$ cat config.mk
export PLATFORM = asap7
export DESIGN_NAME = rename_map_table_flat
export DESIGN_NICKNAME = d
export VERILOG_FILES = /design/src/rtl/rename_pkg.sv /design/src/rtl/rename_map_table_if.sv /design/src/rtl/rename_bypass_mux.sv /design/src/rtl/rename_map_table.sv /design/src/flat_wrapper.sv
export SDC_FILE = /design/constraint.sdc
export NUM_CORES = 1
export LEC_CHECK = 0
export BUFFER_PORTS_ARGS = -buffer_cell BUFx2_ASAP7_75t_R
export CORE_UTILIZATION = 55
export CORNER = TC
export DETAILED_ROUTE_END_ITERATION = 10
export GPL_ROUTABILITY_DRIVEN = 0
export GPL_TIMING_DRIVEN = 0
export PLACE_DENSITY_LB_ADDON = 0.25
export SYNTH_ARGS = -nofsm -noshare
export SYNTH_HDL_FRONTEND = slang
export SYNTH_SLANG_ARGS = --single-unit
$ cat constraint.sdc
# times in ps, capacitances in fF
create_clock -name clk -period 650 [get_ports clk]
set_clock_uncertainty 15 [all_clocks]
set_input_delay 130 -clock clk [delete_from_list [all_inputs] [get_ports clk]]
set_output_delay 130 -clock clk [all_outputs]
set_load 0.5 [all_outputs]
$ cat src/rtl/rename_pkg.sv
// Shared types and sizing for the register-rename map table.
//   arch_t    : architectural register index
//   phy_t     : physical register index
//   map_t     : one physical name per architectural register
//   ren_out_t : per-lane rename result carried by the output stage
//   reset_map : identity table loaded on reset and clear
package rename_pkg;

  localparam int unsigned ArchRegs = 8;   // architectural registers
  localparam int unsigned BitVecW  = 16;  // physical registers, same as the free list
  localparam int unsigned RenIo    = 4;   // rename lanes, same as free list alloc ports
  localparam bit          HwPhy0   = 1'b1; // arch 0 is hardwired to phy 0

  localparam int unsigned Aw = $clog2(ArchRegs);
  localparam int unsigned Pw = $clog2(BitVecW);
  localparam int unsigned Lw = (RenIo > 1) ? $clog2(RenIo) : 1;

  typedef logic [Aw-1:0] arch_t;
  typedef logic [Pw-1:0] phy_t;
  typedef phy_t [ArchRegs-1:0] map_t;

  typedef struct packed {
    logic dst_vld;
    phy_t dst_phy;
    phy_t old_phy;
    phy_t src_a_phy;
    phy_t src_b_phy;
  } ren_out_t;

  function automatic map_t reset_map();
    map_t m;
    for (int unsigned r = 0; r < ArchRegs; r++) begin
      m[r] = phy_t'(r);
    end
    return m;
  endfunction

endpackage

$ cat src/rtl/rename_map_table_if.sv
// Bundle of the rename stage's lane inputs, free-list alloc handshake, checkpoint
// controls and registered output group.
//   slave  : the rename map table's view
//   master : the surrounding pipeline / free list / testbench view
interface rename_map_table_if;
  import rename_pkg::*;

  // Upstream lanes
  logic [RenIo-1:0]  in_vld;
  logic [RenIo-1:0]  in_rdy;
  logic [RenIo-1:0]  in_dst_vld;
  arch_t [RenIo-1:0] in_dst_arch;
  arch_t [RenIo-1:0] in_src_a_arch;
  arch_t [RenIo-1:0] in_src_b_arch;

  // Free list
  logic [RenIo-1:0]  alloc_req;
  logic [RenIo-1:0]  alloc_vld;
  phy_t [RenIo-1:0]  alloc_phy;

  // Checkpoint
  logic              ckpt_save;
  logic              ckpt_restore;

  // Downstream group
  logic [RenIo-1:0]  out_vld;
  logic              out_rdy;
  logic [RenIo-1:0]  out_dst_vld;
  phy_t [RenIo-1:0]  out_dst_phy;
  phy_t [RenIo-1:0]  out_old_phy;
  phy_t [RenIo-1:0]  out_src_a_phy;
  phy_t [RenIo-1:0]  out_src_b_phy;

  modport slave (
    input  in_vld, in_dst_vld, in_dst_arch, in_src_a_arch, in_src_b_arch,
    output in_rdy,
    output alloc_req,
    input  alloc_vld, alloc_phy,
    input  ckpt_save, ckpt_restore,
    output out_vld, out_dst_vld, out_dst_phy, out_old_phy, out_src_a_phy, out_src_b_phy,
    input  out_rdy
  );

  modport master (
    output in_vld, in_dst_vld, in_dst_arch, in_src_a_arch, in_src_b_arch,
    input  in_rdy,
    input  alloc_req,
    output alloc_vld, alloc_phy,
    output ckpt_save, ckpt_restore,
    input  out_vld, out_dst_vld, out_dst_phy, out_old_phy, out_src_a_phy, out_src_b_phy,
    output out_rdy
  );

endinterface

$ cat src/rtl/rename_bypass_mux.sv
// Resolves one operand's physical name for one lane: the committed table value,
// overridden by the newest earlier lane in the same group that renames the same
// architectural register. Arch 0 resolves to phy 0 when hardwired.
//   tbl_phy_i   : map table entry for arch_i
//   arch_i      : architectural register being looked up
//   need_i      : per-lane "accepted and allocating" mask of the group
//   dst_arch_i  : per-lane destination arch registers
//   alloc_phy_i : per-lane newly allocated physical names
//   lane_i      : index of the lane doing the lookup (only lanes below it count)
//   phy_o       : resolved physical name
module rename_bypass_mux
  import rename_pkg::*;
(
  input  phy_t              tbl_phy_i,
  input  arch_t             arch_i,
  input  logic [RenIo-1:0]  need_i,
  input  arch_t [RenIo-1:0] dst_arch_i,
  input  phy_t [RenIo-1:0]  alloc_phy_i,
  input  logic [Lw-1:0]     lane_i,
  output phy_t              phy_o
);

  always_comb begin
    phy_o = tbl_phy_i;
    // Ascending scan so the highest earlier lane wins.
    for (int unsigned j = 0; j < RenIo; j++) begin
      if ((Lw'(j) < lane_i) && need_i[j] && (dst_arch_i[j] == arch_i)) begin
        phy_o = alloc_phy_i[j];
      end
    end
    if (HwPhy0 && (arch_i == '0)) begin
      phy_o = '0;
    end
  end

endmodule

$ cat src/rtl/rename_map_table.sv
// Register-rename map table with a single branch checkpoint. Each cycle it accepts a
// contiguous prefix of up to RenIo lanes, allocates destinations from the free list,
// resolves sources with intra-group bypass and registers the results into a
// valid/ready output stage.
//   clk, rst_n : clock, asynchronous active-low reset
//   clr        : synchronous clear (identity map, empty output stage)
//   ren_if     : lanes in, free-list alloc, checkpoint controls, output group
module rename_map_table
  import rename_pkg::*;
(
  input logic              clk,
  input logic              rst_n,
  input logic              clr,
  rename_map_table_if.slave ren_if
);

  logic                  stg_free;
  logic [RenIo-1:0]      need;
  logic [RenIo-1:0]      acc;
  logic [RenIo-1:0]      acc_need;
  logic [RenIo-1:0]      alloc_req;
  phy_t [RenIo-1:0]      src_a_phy;
  phy_t [RenIo-1:0]      src_b_phy;
  phy_t [RenIo-1:0]      old_phy;

  map_t                  map_q, map_d;
  map_t                  ckpt_q, ckpt_d;
  logic [RenIo-1:0]      out_vld_q, out_vld_d;
  ren_out_t [RenIo-1:0]  out_q, out_d;

  // Acceptance chain: a lane goes only if every earlier lane went, so allocations
  // are handed out strictly in lane order and a refused lane blocks the rest.
  always_comb begin : accept_chain
    logic ok;
    need      = '0;
    alloc_req = '0;
    acc       = '0;
    stg_free  = ~(|out_vld_q) | ren_if.out_rdy;
    ok        = stg_free & ~ren_if.ckpt_restore;
    for (int unsigned i = 0; i < RenIo; i++) begin
      need[i]      = ren_if.in_vld[i] & ren_if.in_dst_vld[i] &
                     ~(HwPhy0 & (ren_if.in_dst_arch[i] == '0));
      alloc_req[i] = ok & need[i];
      ok           = ok & ren_if.in_vld[i] & (~need[i] | ren_if.alloc_vld[i]);
      acc[i]       = ok;
    end
  end

  assign acc_need         = acc & need;
  assign ren_if.in_rdy    = acc;
  assign ren_if.alloc_req = alloc_req;

  for (genvar g = 0; g < RenIo; g++) begin : g_lane
    rename_bypass_mux u_src_a (
      .tbl_phy_i   (map_q[ren_if.in_src_a_arch[g]]),
      .arch_i      (ren_if.in_src_a_arch[g]),
      .need_i      (acc_need),
      .dst_arch_i  (ren_if.in_dst_arch),
      .alloc_phy_i (ren_if.alloc_phy),
      .lane_i      (Lw'(g)),
      .phy_o       (src_a_phy[g])
    );

    rename_bypass_mux u_src_b (
      .tbl_phy_i   (map_q[ren_if.in_src_b_arch[g]]),
      .arch_i      (ren_if.in_src_b_arch[g]),
      .need_i      (acc_need),
      .dst_arch_i  (ren_if.in_dst_arch),
      .alloc_phy_i (ren_if.alloc_phy),
      .lane_i      (Lw'(g)),
      .phy_o       (src_b_phy[g])
    );

    // Previous mapping of the destination, returned to the free list at commit.
    rename_bypass_mux u_old (
      .tbl_phy_i   (map_q[ren_if.in_dst_arch[g]]),
      .arch_i      (ren_if.in_dst_arch[g]),
      .need_i      (acc_need),
      .dst_arch_i  (ren_if.in_dst_arch),
      .alloc_phy_i (ren_if.alloc_phy),
      .lane_i      (Lw'(g)),
      .phy_o       (old_phy[g])
    );

    assign ren_if.out_dst_vld[g]   = out_q[g].dst_vld;
    assign ren_if.out_dst_phy[g]   = out_q[g].dst_phy;
    assign ren_if.out_old_phy[g]   = out_q[g].old_phy;
    assign ren_if.out_src_a_phy[g] = out_q[g].src_a_phy;
    assign ren_if.out_src_b_phy[g] = out_q[g].src_b_phy;
  end

  assign ren_if.out_vld = out_vld_q;

  always_comb begin : next_state
    map_d     = map_q;
    ckpt_d    = ckpt_q;
    out_vld_d = out_vld_q;
    out_d     = out_q;

    // Ascending order: the highest lane wins a same-arch collision.
    for (int unsigned i = 0; i < RenIo; i++) begin
      if (acc_need[i]) begin
        map_d[ren_if.in_dst_arch[i]] = ren_if.alloc_phy[i];
      end
    end

    // Save captures the table including this cycle's renames; restore wins.
    if (ren_if.ckpt_restore) begin
      map_d = ckpt_q;
    end else if (ren_if.ckpt_save) begin
      ckpt_d = map_d;
    end

    if (ren_if.ckpt_restore) begin
      out_vld_d = '0;
    end else if (stg_free) begin
      out_vld_d = acc;
      for (int unsigned i = 0; i < RenIo; i++) begin
        out_d[i] = '0;
        if (acc[i]) begin
          out_d[i].dst_vld   = need[i];
          out_d[i].dst_phy   = need[i] ? ren_if.alloc_phy[i] : '0;
          out_d[i].old_phy   = need[i] ? old_phy[i] : '0;
          out_d[i].src_a_phy = src_a_phy[i];
          out_d[i].src_b_phy = src_b_phy[i];
        end
      end
    end

    if (clr) begin
      map_d     = reset_map();
      ckpt_d    = reset_map();
      out_vld_d = '0;
      out_d     = '0;
    end
  end

  always_ff @(posedge clk or negedge rst_n) begin
    if (!rst_n) begin
      map_q     <= reset_map();
      ckpt_q    <= reset_map();
      out_vld_q <= '0;
      out_q     <= '0;
    end else begin
      map_q     <= map_d;
      ckpt_q    <= ckpt_d;
      out_vld_q <= out_vld_d;
      out_q     <= out_d;
    end
  end

endmodule
$ cat src/flat_wrapper.sv
// flat-port wrapper written by rule: the top's interface ports become plain ports
module rename_map_table_flat import rename_pkg::*;
  (clk, rst_n, clr, ren_if_in_vld, ren_if_in_dst_vld, ren_if_in_dst_arch, ren_if_in_src_a_arch, ren_if_in_src_b_arch, ren_if_in_rdy, ren_if_alloc_req, ren_if_alloc_vld, ren_if_alloc_phy, ren_if_ckpt_save, ren_if_ckpt_restore, ren_if_out_vld, ren_if_out_dst_vld, ren_if_out_dst_phy, ren_if_out_old_phy, ren_if_out_src_a_phy, ren_if_out_src_b_phy, ren_if_out_rdy);
  rename_map_table_if ren_if_i ();
  input logic clk;
  input logic rst_n;
  input logic clr;
  input wire logic [$bits(ren_if_i.in_vld)-1:0] ren_if_in_vld;
  input wire logic [$bits(ren_if_i.in_dst_vld)-1:0] ren_if_in_dst_vld;
  input wire logic [$bits(ren_if_i.in_dst_arch)-1:0] ren_if_in_dst_arch;
  input wire logic [$bits(ren_if_i.in_src_a_arch)-1:0] ren_if_in_src_a_arch;
  input wire logic [$bits(ren_if_i.in_src_b_arch)-1:0] ren_if_in_src_b_arch;
  output wire logic [$bits(ren_if_i.in_rdy)-1:0] ren_if_in_rdy;
  output wire logic [$bits(ren_if_i.alloc_req)-1:0] ren_if_alloc_req;
  input wire logic [$bits(ren_if_i.alloc_vld)-1:0] ren_if_alloc_vld;
  input wire logic [$bits(ren_if_i.alloc_phy)-1:0] ren_if_alloc_phy;
  input wire logic [$bits(ren_if_i.ckpt_save)-1:0] ren_if_ckpt_save;
  input wire logic [$bits(ren_if_i.ckpt_restore)-1:0] ren_if_ckpt_restore;
  output wire logic [$bits(ren_if_i.out_vld)-1:0] ren_if_out_vld;
  output wire logic [$bits(ren_if_i.out_dst_vld)-1:0] ren_if_out_dst_vld;
  output wire logic [$bits(ren_if_i.out_dst_phy)-1:0] ren_if_out_dst_phy;
  output wire logic [$bits(ren_if_i.out_old_phy)-1:0] ren_if_out_old_phy;
  output wire logic [$bits(ren_if_i.out_src_a_phy)-1:0] ren_if_out_src_a_phy;
  output wire logic [$bits(ren_if_i.out_src_b_phy)-1:0] ren_if_out_src_b_phy;
  input wire logic [$bits(ren_if_i.out_rdy)-1:0] ren_if_out_rdy;
  assign ren_if_i.in_vld = ren_if_in_vld;
  assign ren_if_i.in_dst_vld = ren_if_in_dst_vld;
  assign ren_if_i.in_dst_arch = ren_if_in_dst_arch;
  assign ren_if_i.in_src_a_arch = ren_if_in_src_a_arch;
  assign ren_if_i.in_src_b_arch = ren_if_in_src_b_arch;
  assign ren_if_in_rdy = ren_if_i.in_rdy;
  assign ren_if_alloc_req = ren_if_i.alloc_req;
  assign ren_if_i.alloc_vld = ren_if_alloc_vld;
  assign ren_if_i.alloc_phy = ren_if_alloc_phy;
  assign ren_if_i.ckpt_save = ren_if_ckpt_save;
  assign ren_if_i.ckpt_restore = ren_if_ckpt_restore;
  assign ren_if_out_vld = ren_if_i.out_vld;
  assign ren_if_out_dst_vld = ren_if_i.out_dst_vld;
  assign ren_if_out_dst_phy = ren_if_i.out_dst_phy;
  assign ren_if_out_old_phy = ren_if_i.out_old_phy;
  assign ren_if_out_src_a_phy = ren_if_i.out_src_a_phy;
  assign ren_if_out_src_b_phy = ren_if_i.out_src_b_phy;
  assign ren_if_i.out_rdy = ren_if_out_rdy;
  rename_map_table u_core (.clk(clk), .rst_n(rst_n), .clr(clr), .ren_if(ren_if_i));
endmodule
==> Word level (Yosys, flattened, before mapping) <==
Cells that the tools add are included.
{ "word_totals": {"regBits": 136, "latch_bits": 0, "ram_bits": 0, "romBits": 0, "input_bits": 70, "output_inout_bits": 80, "elab_cells": 242, "n_memories": 0} }
{ "classes": {"add_sub_neg": 0, "mul": 0, "div": 0, "magnitude_cmp": 16, "eq_ne": 19, "shift": 0, "mux": 93, "bitwise": 37, "reduce_logical": 40} }
{ "ops": {"columns": ["cell", "count"], "rows": [
  ["32-bit 2-to-1 mux", 9],
  ["4-bit 2-to-1 mux", 57],
  ["68-bit 2-to-1 mux", 3],
  ["4-bit binary-select mux with 3-bit select", 12],
  ["32-bit bitwise mux", 4],
  ["17-bit 2-to-1 mux", 4],
  ["3-bit equality test", 18],
  ["4-bit demux with 3-bit select", 4],
  ["3-bit by 4-bit less-than comparator with 1-bit output (second input constant)", 12],
  ["3-bit zero test", 12],
  ["1-bit logical AND", 22],
  ["1-bit AND", 21],
  ["3-bit by 1-bit greater-or-equal comparator with 1-bit output (second input constant)", 4],
  ["1-bit NOT", 10],
  ["1-bit bitwise OR", 5],
  ["4-bit AND", 1],
  ["2-bit AND reduction", 2],
  ["2-bit nonzero test", 2],
  ["4-bit OR reduction", 1],
  ["3-bit nonzero test", 1],
  ["2-bit != test (second input constant)", 1]
]} }

==> Depth between registers and ports, before layout <==
Gate-level depths: netlist of run 1.
{ "depth": {"ltp_word": 23, "depth_mapped": 11} }

==> Hierarchy <==
Synthesis of run 1 repeated with hierarchy kept, for this count alone.
{ "unflattened": {"cells_unflattened": 2006, "area_unflattened_um2": 248.341} }
{ "modules_own_cells": {"columns": ["module", "n_inst", "cells_per_inst", "area_each_um2", "seq_area_each_um2"], "rows": [
  ["rename_map_table", 1, 1406, 167.510, 51.555],
  ["rename_bypass_mux", 12, 50, 6.736, 0.000]
]} }

==> Worst setup path after synthesis of run 1 <==
OpenSTA, ideal clock, no wires.
{ "synth_path": {"path_type": "input to output", "start": "input ren_if_ckpt_restore", "end": "output ren_if_in_rdy[3]", "arrival_time_ps": 366.6, "required_ps": 505.0, "path_slack_ps": 138.4, "cell_stages": 9, "cell_sequence": "BUFx3 INVx1 OA21x2 BUFx2 AND3x1 BUFx2 AND2x2 OA211x2 BUFx2"} }
{ "synth_between": {"elab_chain_cells": 10} }
{ "synth_lines": {"columns": ["element", "line_no", "text"], "rows": [
  ["start, declared", "flat_wrapper.sv:18", "input wire logic [$bits(ren_if_i.ckpt_restore)-1:0] ren_if_ckpt_restore;"],
  ["1-bit NOT", "rename_map_table.sv:39", "ok = stg_free & ~ren_if.ckpt_restore;"],
  ["1-bit AND", "rename_map_table.sv:39", null],
  ["1-bit AND (4 in series)", "rename_map_table.sv:44", "ok = ok & ren_if.in_vld[i] & (~need[i] | ren_if.alloc_vld[i]);"],
  ["net ren_if_in_rdy[1]", "flat_wrapper.sv:13", "output wire logic [$bits(ren_if_i.in_rdy)-1:0] ren_if_in_rdy;"],
  ["1-bit AND (2 in series)", "rename_map_table.sv:44", null],
  ["net ren_if_in_rdy[2]", "flat_wrapper.sv:13", null],
  ["1-bit AND (2 in series)", "rename_map_table.sv:44", null],
  ["end, declared", "flat_wrapper.sv:13", null]
]} }
The timed path passes the listed nets, and every way through them passes these cells.

==> Worst setup path after layout of run 1 <==
{ "layout_path": {"start": "input ren_if_ckpt_restore", "end": "output ren_if_in_rdy[3]"} }
{ "layout_between": {"elab_chain_cells": 10} }
{ "layout_lines": {"columns": ["element", "line_no"], "rows": [
  ["1-bit NOT", "rename_map_table.sv:39"],
  ["1-bit AND", "rename_map_table.sv:39"],
  ["1-bit AND (8 in series)", "rename_map_table.sv:44"]
]} }
Every way passes these cells.

==> results of run 1 <==
-- worst min path at each step --
stage,start,endpoint,cells past startpoint
detailed placement,u_core.ren_if.out_old_phy[12],u_core.ren_if.out_old_phy[12],1
finish,rst_n,u_core.ren_if.out_src_a_phy[2],1
global placement,u_core.ren_if.out_src_b_phy[13],u_core.ren_if.out_src_b_phy[13],1
global route,rst_n,u_core.ren_if.out_src_a_phy[1],1
floorplan,u_core.ren_if.out_old_phy[0],u_core.ren_if.out_old_phy[0],1
CTS,rst_n,u_core.ren_if.out_src_a_phy[2],1
-- power by group --
part | total, W | leakage [nW] | internal [W] | switching [W]
logic | 0.000206 | 147 | 0.0000857 | 0.000120
registers | 0.000160 | 20.7 | 0.000156 | 0.00000411
clock network | 0.000242 | 6.97 | 0.000135 | 0.000107
-- layer usage --
| metal | global-route usage [%] | routed length (um) | vias to the layer above |
|---|---|---|---|
| M1 | - | - | 6481 |
| M2 | 39.5 | 1840 | 10000 |
| M3 | 36.4 | 3160 | 2641 |
| M4 | 9.60 | 1490 | 521 |
| M5 | 8.22 | 527 | 27 |
| M6 | 0 | 25 | 4 |
| M7 | 0.142 | 7 | - |
-- area by class of cell --
type | instances | area [um^2] | share of cell area [%]
Buffer | 166 | 12.4 | 5.58
Clock buffer | 22 | 4.10 | 1.85
Clock inverter | 9 | 0.802 | 0.362
Inverter | 185 | 8.09 | 3.65
Multi-Input combinational cell | 1171 | 124 | 56.2
Sequential cell | 136 | 51.6 | 23.3
Tap cell | 138 | 4.02 | 1.82
Tie cell | 136 | 5.95 | 2.69
Timing Repair Buffer | 125 | 10.1 | 4.57
-- synthesized netlist by cell type (all sizes together) (2+ instances only) --
master	n
OA31	3
BUF	166
AOI211	9
OA211	180
OA222	4
OAI21	11
AO221	24
DFFASRHQN	136
OR5	6
AND2	40
NOR3	5
OR4	32
OA33	6
OA22	17
AOI22	7
OR3	149
AO32	88
OR2	23
OA21	27
XNOR2	18
AO22	2
AND3	71
AO21	73
AND4	38
INV	185
AND5	11
NOR2	32
XOR2	36
OAI22	25
AOI21	19
NAND3	7
NAND2	205
-- flip-flops by register name, indices dropped and copies added, names as in the netlist --
signal,count
u_core.map_q,32
u_core.ckpt_q,32
u_core.ren_if.out_dst_phy,16
u_core.ren_if.out_src_a_phy,16
u_core.ren_if.out_src_b_phy,16
u_core.ren_if.out_dst_vld,4
u_core.ren_if.out_vld,4
u_core.ren_if.out_old_phy,16
-- stage by stage --
| stage | worst slack, ps | std cells | cell area, um^2 |
|---|---|---|---|
| after floorplan | 138 | 1794 | 202 |
| after global placement | 65.0 | 2054 | 215 |
| after detailed placement | 63.1 | 2057 | 217 |
| after CTS | 62.4 | 2088 | 221 |
| after global routing | 50.3 | 2088 | 221 |
| final | 55.6 | 2088 | 221 |
-- cells by family (layout without fill, tap and decap cells) --
| kind of cell | after synthesis | count (layout) | share of synthesized area (%) |
|---|---|---|---|
| compound gates | 498 | 498 | 30.1 |
| xor+xnor | 54 | 54 | 4.41 |
| buf+inv | 351 | 507 | 10.4 |
| flops | 136 | 136 | 26.2 |
| other cells | 1 | 136 | 0.0223 |
| simple gates | 619 | 619 | 28.8 |
-- critical path, cell delays in order --
cell and delay [ps]:
BUFx3 24, INVx1 42, OA21x2 42, BUFx2 41
AND3x1 32, BUFx2 35, AND2x2 34, OA211x2 29
BUFx2 17, BUFx2 16
==> reports/metrics.yaml, run 1 <==
synth_area_leaders: "DFFASRHQNx1 26%, OA211x2 11%, NAND2x1 9.1%, OR3x1 6.6%, BUFx2 5.9%"
mostFrequentLayoutCells: "281 x BUFx2, 205 x NAND2x1, 185 x INVx1"
final_util_pct: 63.1
async_flop_share_pct: 100
outcome: "completed"
cts_buffers: 17
layout_commonest_cell: "BUFx2"
crit_type: "in2out"
die_w_um: 20.9
fill_cells: 2028
io-pin-count: 150
clockBufferDepth: 2
coreArea_um2: 351
setup_tns_ps: 0
postSynthAreaPerCell_um2: 0.118
grt_pass1_vias: 16600
drv_cap: 0
hold_slack_ps: 25.4
drt-initial-drc-count: 773
rsz0062_at_grt: "no"
finalHoldViolCount: 0
synth_top_area_share_pct: 26.2
ant_nets: 0
finalCritPeriodShare_pct: 91.5
power.density_nw_per_um2: 2740
r2r_end: "u_core.map_q[16]"
grt_pass1_wl_um: 9960
drt_first_pass_iters: 7
clock_sinks: 136
clk_latency_ps: 90
grt_usage_pct: 19.0
setup_violations: 0
n_antenna_cell: 0
grt_max_degree: 54
synthCells: 1659
slew_headroom_pct: 63.5
reg2reg_depth: 10
wirelength_um: 7050
cts_hold_buf: 0
p_leak_nw: 174
timing.rr.start: "u_core.ren_if.out_vld[1]"
port_buffers: 122
post-cts-setup-buffers: 0
cp-startpoint: "ren_if_ckpt_restore"
critPathMaxFanout: 10
cts_tree: "built"
min_period_ps: 594
rrSetupSlack_ps: 197
synth_cell_types: 40
start_kind: "primary input"
vias: 19700
cts_resized: 0
yosysWarnings: 1
cts_max_level: 4
via_per_inst: 9.43
area_growth_pct: 12.7
post_drt_wl_per_cell_um: 3.38
drv_slew: 0
critPathArrivalTime_ps: 449
syn-cell-area_um2: 196
yosys.area.top_type: "DFFASRHQNx1"
holdCritPathClass: "in2async"
crit_end: "ren_if_in_rdy[3]"
tightest_slew_ps: 117
initial_core_util_pct: 56.0
rows: 69
synth-seq-cells: 136
power_w: 0.000607
drive_above_1_share_pct: 34.8
layout.nets: 2008
dp_hpwl_um: 5240
route.detailed.drc: 0
synth_sequential_area_ratio_pct: 26.2
die-area_um2: 437
die_height_um: 20.9
irDropWorstVdd_mv: 1.52
clk_pin_slew_worst_paths_ps: 18
max_freq_ghz: 1.68
cts_root_buffer: "BUFx4"
overflow: 0
cp-end-kind: "output pin"
cp.required_ps: 505
synth_ff_type: "DFFASRHQNx1"
Power figures use the tool's default switching activity.
==> run 2: changes to the inputs <==
--- a/config.mk
+++ b/config.mk
@@ -6,7 +6,9 @@
 export NUM_CORES = 1
 export LEC_CHECK = 0
 export BUFFER_PORTS_ARGS = -buffer_cell BUFx2_ASAP7_75t_R
-export CORE_UTILIZATION = 55
+export CELL_PAD_IN_SITES_DETAIL_PLACEMENT = 1
+export CELL_PAD_IN_SITES_GLOBAL_PLACEMENT = 2
+export CORE_UTILIZATION = 42
 export CORNER = TC
 export DETAILED_ROUTE_END_ITERATION = 10
 export GPL_ROUTABILITY_DRIVEN = 0
==> constraint.sdc (replaced) <==
# times in ps, capacitances in fF
create_clock -name clk -period 650 [get_ports clk]
set_clock_uncertainty 15 [all_clocks]
set_input_delay 130 -clock clk [delete_from_list [all_inputs] [get_ports clk]]
set_output_delay 130 -clock clk [all_outputs]
set_load 2 [all_outputs]
==> run 2 against run 1 <==
  * Fmax down 1.2%
  * Sequential power about the same
  * Clock-buffer cell count down 4
  * Final area up 1.7%
  * Core utilization down 14 points
  * Cell count up 1.0%
  * Sequential share of layout area down 0.40 points
  * Flip-flop and latch count unchanged
  * Largest cell class unchanged
  * Largest power group unchanged
==> reports/metrics.yaml, run 2 (synthesis gave the netlist of run 1 again) <==
power.density_nw_per_um2: 3140  # was 2740 nW/um^2
dp_hpwl_um: 6050  # was 5240 um
start_kind: "primary input"  # unchanged
tightest_slew_ps: 123  # was 117 ps
coreArea_um2: 461  # was 351 um^2
grt_pass1_vias: 16500  # was 16,600
die_height_um: 23.6  # was 20.9 um
clk_latency_ps: 86  # was 90 ps
crit_type: "in2out"  # unchanged
cpMostUsedCell: "BUFx2"  # unchanged
cp.required_ps: 505  # about the same
holdCritPathClass: "in2async"  # unchanged
slew_headroom_pct: 61.5  # was 63.5%
setup_violations: 0  # unchanged
cpMaxStageDelayCell: "INVx1"  # unchanged
fin_area_um2: 225  # was 221 um^2
cts_buffers: 17  # unchanged
rrSetupSlack_ps: 197  # about the same
area_growth_pct: 14.6  # was 12.7%
n_antenna_cell: 0  # unchanged
post-cts-setup-buffers: 0  # unchanged
grt_pass1_wl_um: 11200  # was 9960 um
drt-initial-drc-count: 907  # was 773
crit_chain: "BUFx3 > INVx1 > OA21x2 > BUFx2 > AND3x1 > BUFx2 > AND2x2 > OA211x2 > BUFx2 > BUFx2"  # unchanged
mostFrequentLayoutCells: "279 x BUFx2, 205 x NAND2x1, 185 x INVx1"  # was 281 x BUFx2, 205 x NAND2x1, 185 x INVx1
critPathMaxFanout: 10  # unchanged
drive_above_1_share_pct: 34.9  # was 34.8%
cts_hold_buf: 0  # unchanged
dpl_cell_area_um2: 217  # about the same
final_util_pct: 48.9  # was 63.1%
cp_num_buf_inv: 6  # unchanged
layout_commonest_cell: "BUFx2"  # unchanged
initial_core_util_pct: 42.6  # was 56.0%
reg_top3: "u_core.ckpt_q (32), u_core.map_q (32)"  # unchanged
p_leak_nw: 178  # was 174 nW
via_per_inst: 9.33  # was 9.43
rows: 79  # was 69
wirelength_m2_um: 2770  # was 1840 um
cts_resized: 0  # unchanged
clk_pin_slew_worst_paths_ps: 15  # was 18 ps
wirelength_um: 8170  # was 7050 um
overflow: 0  # unchanged
setup_tns_ps: 0  # unchanged
clockBufferDepth: 2  # unchanged
drt_first_pass_iters: 6  # was 7
crit_family: "buffers and inverters"  # unchanged
route.detailed.drc: 0  # unchanged
grt_max_degree: 51  # was 54
reg2reg_depth: 10  # unchanged
cts_max_level: 4  # unchanged
r2r_end: "u_core.map_q[16]"  # unchanged
timing.rr.start: "u_core.ren_if.out_vld[1]"  # unchanged
clock_sinks: 136  # unchanged
cp-end-kind: "output pin"  # unchanged
finalCritPeriodShare_pct: 92.6  # was 91.5%
irDropWorstVdd_mv: 2.62  # was 1.52 mV
grt_usage_pct: 17.2  # was 19.0%
cts_root_buffer: "BUFx8"  # was BUFx4
die-area_um2: 558  # was 437 um^2
vias: 19700  # unchanged
ant_nets: 0  # unchanged
drv_slew: 0  # unchanged
critPathArrivalTime_ps: 457  # was 449 ps
max_freq_ghz: 1.66  # was 1.68 GHz
min_period_ps: 602  # was 594 ps
cpPeakStageDelay_ps: 47  # was 42 ps
post_drt_wl_per_cell_um: 3.88  # was 3.38 um
port_buffers: 122  # unchanged
layout.nets: 2008  # unchanged
cts_tree: "built"  # unchanged
m4WireLength_um: 1210  # was 1490 um
rsz0062_at_grt: "no"  # unchanged
die_w_um: 23.6  # was 20.9 um
io-pin-count: 150  # unchanged
finalHoldViolCount: 0  # unchanged
wl_m3_um: 3800  # was 3160 um
outcome: "completed"  # unchanged
drv_cap: 0  # unchanged
[run 2: layout make-up]
| type | count | area [um^2] |
|---|---|---|
| inverter | 185 | 8.09 |
| tap | 158 | 4.61 |
| clock buffer | 18 | 5.48 |
| sequential | 136 | 51.6 |
| clock inverter | 14 | 2.67 |
| timing repair buffer | 125 | 10.1 |
| buffer | 166 | 12.4 |
| tie | 136 | 5.95 |
| fill | 3277 | 235 |
| multi-input combinational | 1171 | 124 |
[run 2: how the worst max path moves through the flow]
stage	slack, ps	cells past startpoint	endpoint	start
after floorplan	125	9	ren_if_in_rdy[3]	ren_if_ckpt_restore
after global routing	46	10	ren_if_in_rdy[3]	ren_if_ckpt_restore
after CTS	55	10	ren_if_in_rdy[3]	ren_if_ckpt_restore
final	48	10	ren_if_in_rdy[3]	ren_if_ckpt_restore
after detailed placement	54	10	ren_if_in_rdy[3]	ren_if_ckpt_restore
after global placement	56	10	ren_if_in_rdy[3]	ren_if_ckpt_restore
[run 2: through the flow]
step	hold WS [ps]	worst slack (ps)	std cells	total power (W)
2_1_floorplan	39.8	125	1794	0.000316
3_3_place_gp	42.3	56.3	2074	0.000366
3_5_place_dp	42.7	53.9	2077	0.000370
4_1_cts	24.2	54.7	2109	0.000704
5_1_grt	23.5	45.7	2109	0.000723
6_report	26.7	48.2	2109	0.000706
[run 2: per-layer routing]
layer  part of all wire, %  track usage, %  vias to the layer above
M1                       -               -                     6482
M2                      34            39.5                    11000
M3                      47            33.4                     1959
M4                      15            5.89                      271
M5                     4.4            5.27                       12
M6                    0.26               0                        0
M7                       0               0                        -
[run 2: power by group]
part,internal [W],total (W),switching (W)
logic,0.0000858,0.000211,0.000125
clock network,0.000195,0.000335,0.000141
registers,0.000156,0.000160,0.00000410
==> run 3: changes to the inputs <==
--- a/config.mk
+++ b/config.mk
@@ -14,6 +14,7 @@
 export GPL_ROUTABILITY_DRIVEN = 0
 export GPL_TIMING_DRIVEN = 0
 export PLACE_DENSITY_LB_ADDON = 0.25
+export SETUP_SLACK_MARGIN = 50.0
 export SYNTH_ARGS = -nofsm -noshare
 export SYNTH_HDL_FRONTEND = slang
 export SYNTH_SLANG_ARGS = --single-unit
==> constraint.sdc (replaced) <==
# times in ps, capacitances in fF
create_clock -name clk -period 650 [get_ports clk]
set_clock_uncertainty 15 [all_clocks]
set_input_delay 130 -clock clk [delete_from_list [all_inputs] [get_ports clk]]
set_output_delay 130 -clock clk [all_outputs]
set_load 5 [all_outputs]
==> run 3 against run 2 <==
  * Global-route usage unchanged
  * Highest routed layer unchanged
  * Final area is essentially flat
  * Non-clock buffer count is the same
  * Critical path type is now reg2out
  * Clock-buffer cell count is the same
  * Die area did not move
  * Setup slack gained 20 ps
  * Wire length barely moved
==> reports/metrics.yaml, run 3 (synthesis gave the netlist of run 1 again) <==
outcome: "completed"  # unchanged
seq_power_share_pct: 22.6  # was 22.7%
drv_slew: 0  # unchanged
max_freq_ghz: 1.72  # was 1.66 GHz
coreArea_um2: 461  # unchanged
tightest_slew_ps: 123  # unchanged
fill_cells: 3276  # was 3,277
p_int_w: 0.000436  # about the same
cts_tree: "built"  # unchanged
crit_type: "reg2out"  # was in2out
p_switching_w: 0.000272  # was 0.000270 W
combinationalPowerShare_pct: 30.1  # was 29.9%
die_height_um: 23.6  # unchanged
overflow: 0  # unchanged
multi_input_area_um2: 124  # unchanged
final_util_pct: 48.9  # about the same
finalCritPeriodShare_pct: 89.6  # was 92.6%
grt_pass1_wl_um: 11200  # unchanged
min_period_ps: 582  # was 602 ps
p_clk_share_pct: 47.3  # was 47.5%
setup_tns_ps: 0  # unchanged
rsz0062_at_grt: "no"  # unchanged
setup_violations: 0  # unchanged
grt_usage_pct: 17.2  # unchanged
die-area_um2: 558  # unchanged
drv_cap: 0  # unchanged
cts_max_level: 4  # unchanged
reg_top3: "u_core.ckpt_q (32), u_core.map_q (32)"  # unchanged
wirelength_um: 8180  # was 8170 um
clock_sinks: 136  # unchanged
clk_latency_ps: 86  # about the same
post-cts-setup-buffers: 0  # unchanged
layout.area.seq_um2: 51.6  # unchanged
rows: 79  # unchanged
ant_nets: 0  # unchanged
clockBufferDepth: 2  # unchanged
layout_commonest_cell: "BUFx2"  # unchanged
grt_pass1_vias: 16500  # unchanged
power.density_nw_per_um2: 3150  # was 3140 nW/um^2
area_growth_pct: 14.7  # was 14.6%
finalHoldViolCount: 0  # unchanged
mostFrequentLayoutCells: "278 x BUFx2, 205 x NAND2x1, 184 x INVx1"  # was 279 x BUFx2, 205 x NAND2x1, 185 x INVx1
cp-end-kind: "output pin"  # unchanged
swShare_pct: 38.4  # was 38.2%
clk_pin_slew_worst_paths_ps: 15  # about the same
p_leak_nw: 178  # about the same
cp-startpoint: "u_core.ren_if.out_vld[1]"  # was ren_if_ckpt_restore
drive_above_1_share_pct: 34.9  # about the same
cts_buffers: 17  # unchanged
critPathMaxFanout: 10  # unchanged
dp_hpwl_um: 6050  # unchanged
grt_max_degree: 51  # unchanged
drt-initial-drc-count: 904  # was 907
start_kind: "register"  # was primary input
n_antenna_cell: 0  # unchanged
die_w_um: 23.6  # unchanged
drt_first_pass_iters: 6  # unchanged
vias: 19700  # about the same
io-pin-count: 150  # unchanged
port_buffers: 122  # unchanged
route.detailed.drc: 0  # unchanged
cts_root_buffer: "BUFx8"  # unchanged
holdCritPathClass: "in2async"  # unchanged
timing.rr.start: "u_core.ren_if.out_vld[1]"  # unchanged
cp.required_ps: 505  # about the same
post_drt_wl_per_cell_um: 3.88  # about the same
initial_core_util_pct: 42.6  # unchanged
critPathArrivalTime_ps: 437  # was 457 ps
layout.nets: 2008  # unchanged
slew_headroom_pct: 61.5  # unchanged
via_per_inst: 9.34  # was 9.33
irDropWorstVdd_mv: 2.63  # was 2.62 mV
-- run 3: cell types whose count changed in the layout (fill, tap and decap cells not counted) --
cell / before / now
BUFx2: 279 / 278
BUFx3: 5 / 6
INVx1: 185 / 184
INVx2: 0 / 1
-- run 3: layer usage --
layer | GRT usage, % | routed length, um | part of all wire (%)
M2 | 39.5 | 2770 | 34
M4 | 5.89 | 1220 | 15
M6 | 0 | 22 | 0.27
M5 | 5.27 | 369 | 4.5
M7 | 0 | 0 | 0
M3 | 33.4 | 3800 | 46
-- run 3: worst paths after layout --
path	endpoint	slack, ps	depth (start not counted)
worst max register to register	u_core.map_q[16]	199	10
worst max-delay path	ren_if_in_rdy[3]	68	9
min in group clk	u_core.map_q[10]	39	1
max in group asynchronous	u_core.map_q[18]	451	3
worst min-delay path	u_core.ren_if.out_src_a_phy[0]	27	1
worst min register to register	u_core.map_q[10]	39	1
-- run 3: layout make-up --
type / instances / share of cell area [%]
multi-input cells: 1171 / 55.2
flip-flops and latches: 136 / 22.9
plain buffers: 166 / 5.49
repair buffers: 125 / 4.49
inverters: 185 / 3.60
tie cells: 136 / 2.64
clock buffers: 18 / 2.43
well taps: 158 / 2.05
clock inverters: 14 / 1.18
-- run 3: critical path, cell delays in order (launching register included) --
cell and delay [ps]:
DFFASRHQNx1 62, AND4x1 49, OA21x2 37, BUFx3 34
AND3x1 29, BUFx2 32, AND2x2 34, OA211x2 30
BUFx2 17, BUFx2 26
-- run 3: power by group through the flow --
stage	Sequential, W	Combinational [W]	Clock [W]
floorplan	0.000162	0.000157	0
global placement	0.000163	0.000205	0
detailed placement	0.000163	0.000209	0
CTS	0.000160	0.000209	0.000338
global route	0.000160	0.000219	0.000346
finish	0.000160	0.000214	0.000335
-- run 3: per-stage QoR --
step / std cells / hold WS, ps / setup WS (ps) / power [W] / instance area, um^2
2_1_floorplan: 1794 / 39.8 / 101 / 0.000319 / 202
3_3_place_gp: 2074 / 42.3 / 49.8 / 0.000369 / 216
3_5_place_dp: 2077 / 42.7 / 47.3 / 0.000372 / 217
4_1_cts: 2109 / 24.2 / 58.0 / 0.000707 / 225
5_1_grt: 2109 / 23.5 / 57.9 / 0.000726 / 225
6_report: 2109 / 26.9 / 67.9 / 0.000709 / 225
-- run 3: what timing repair did --
action,CTS,global route
resized for setup,1,1
endpoints found under the setup margin,1,1
hold buffers,0,0
gates cloned,0,0
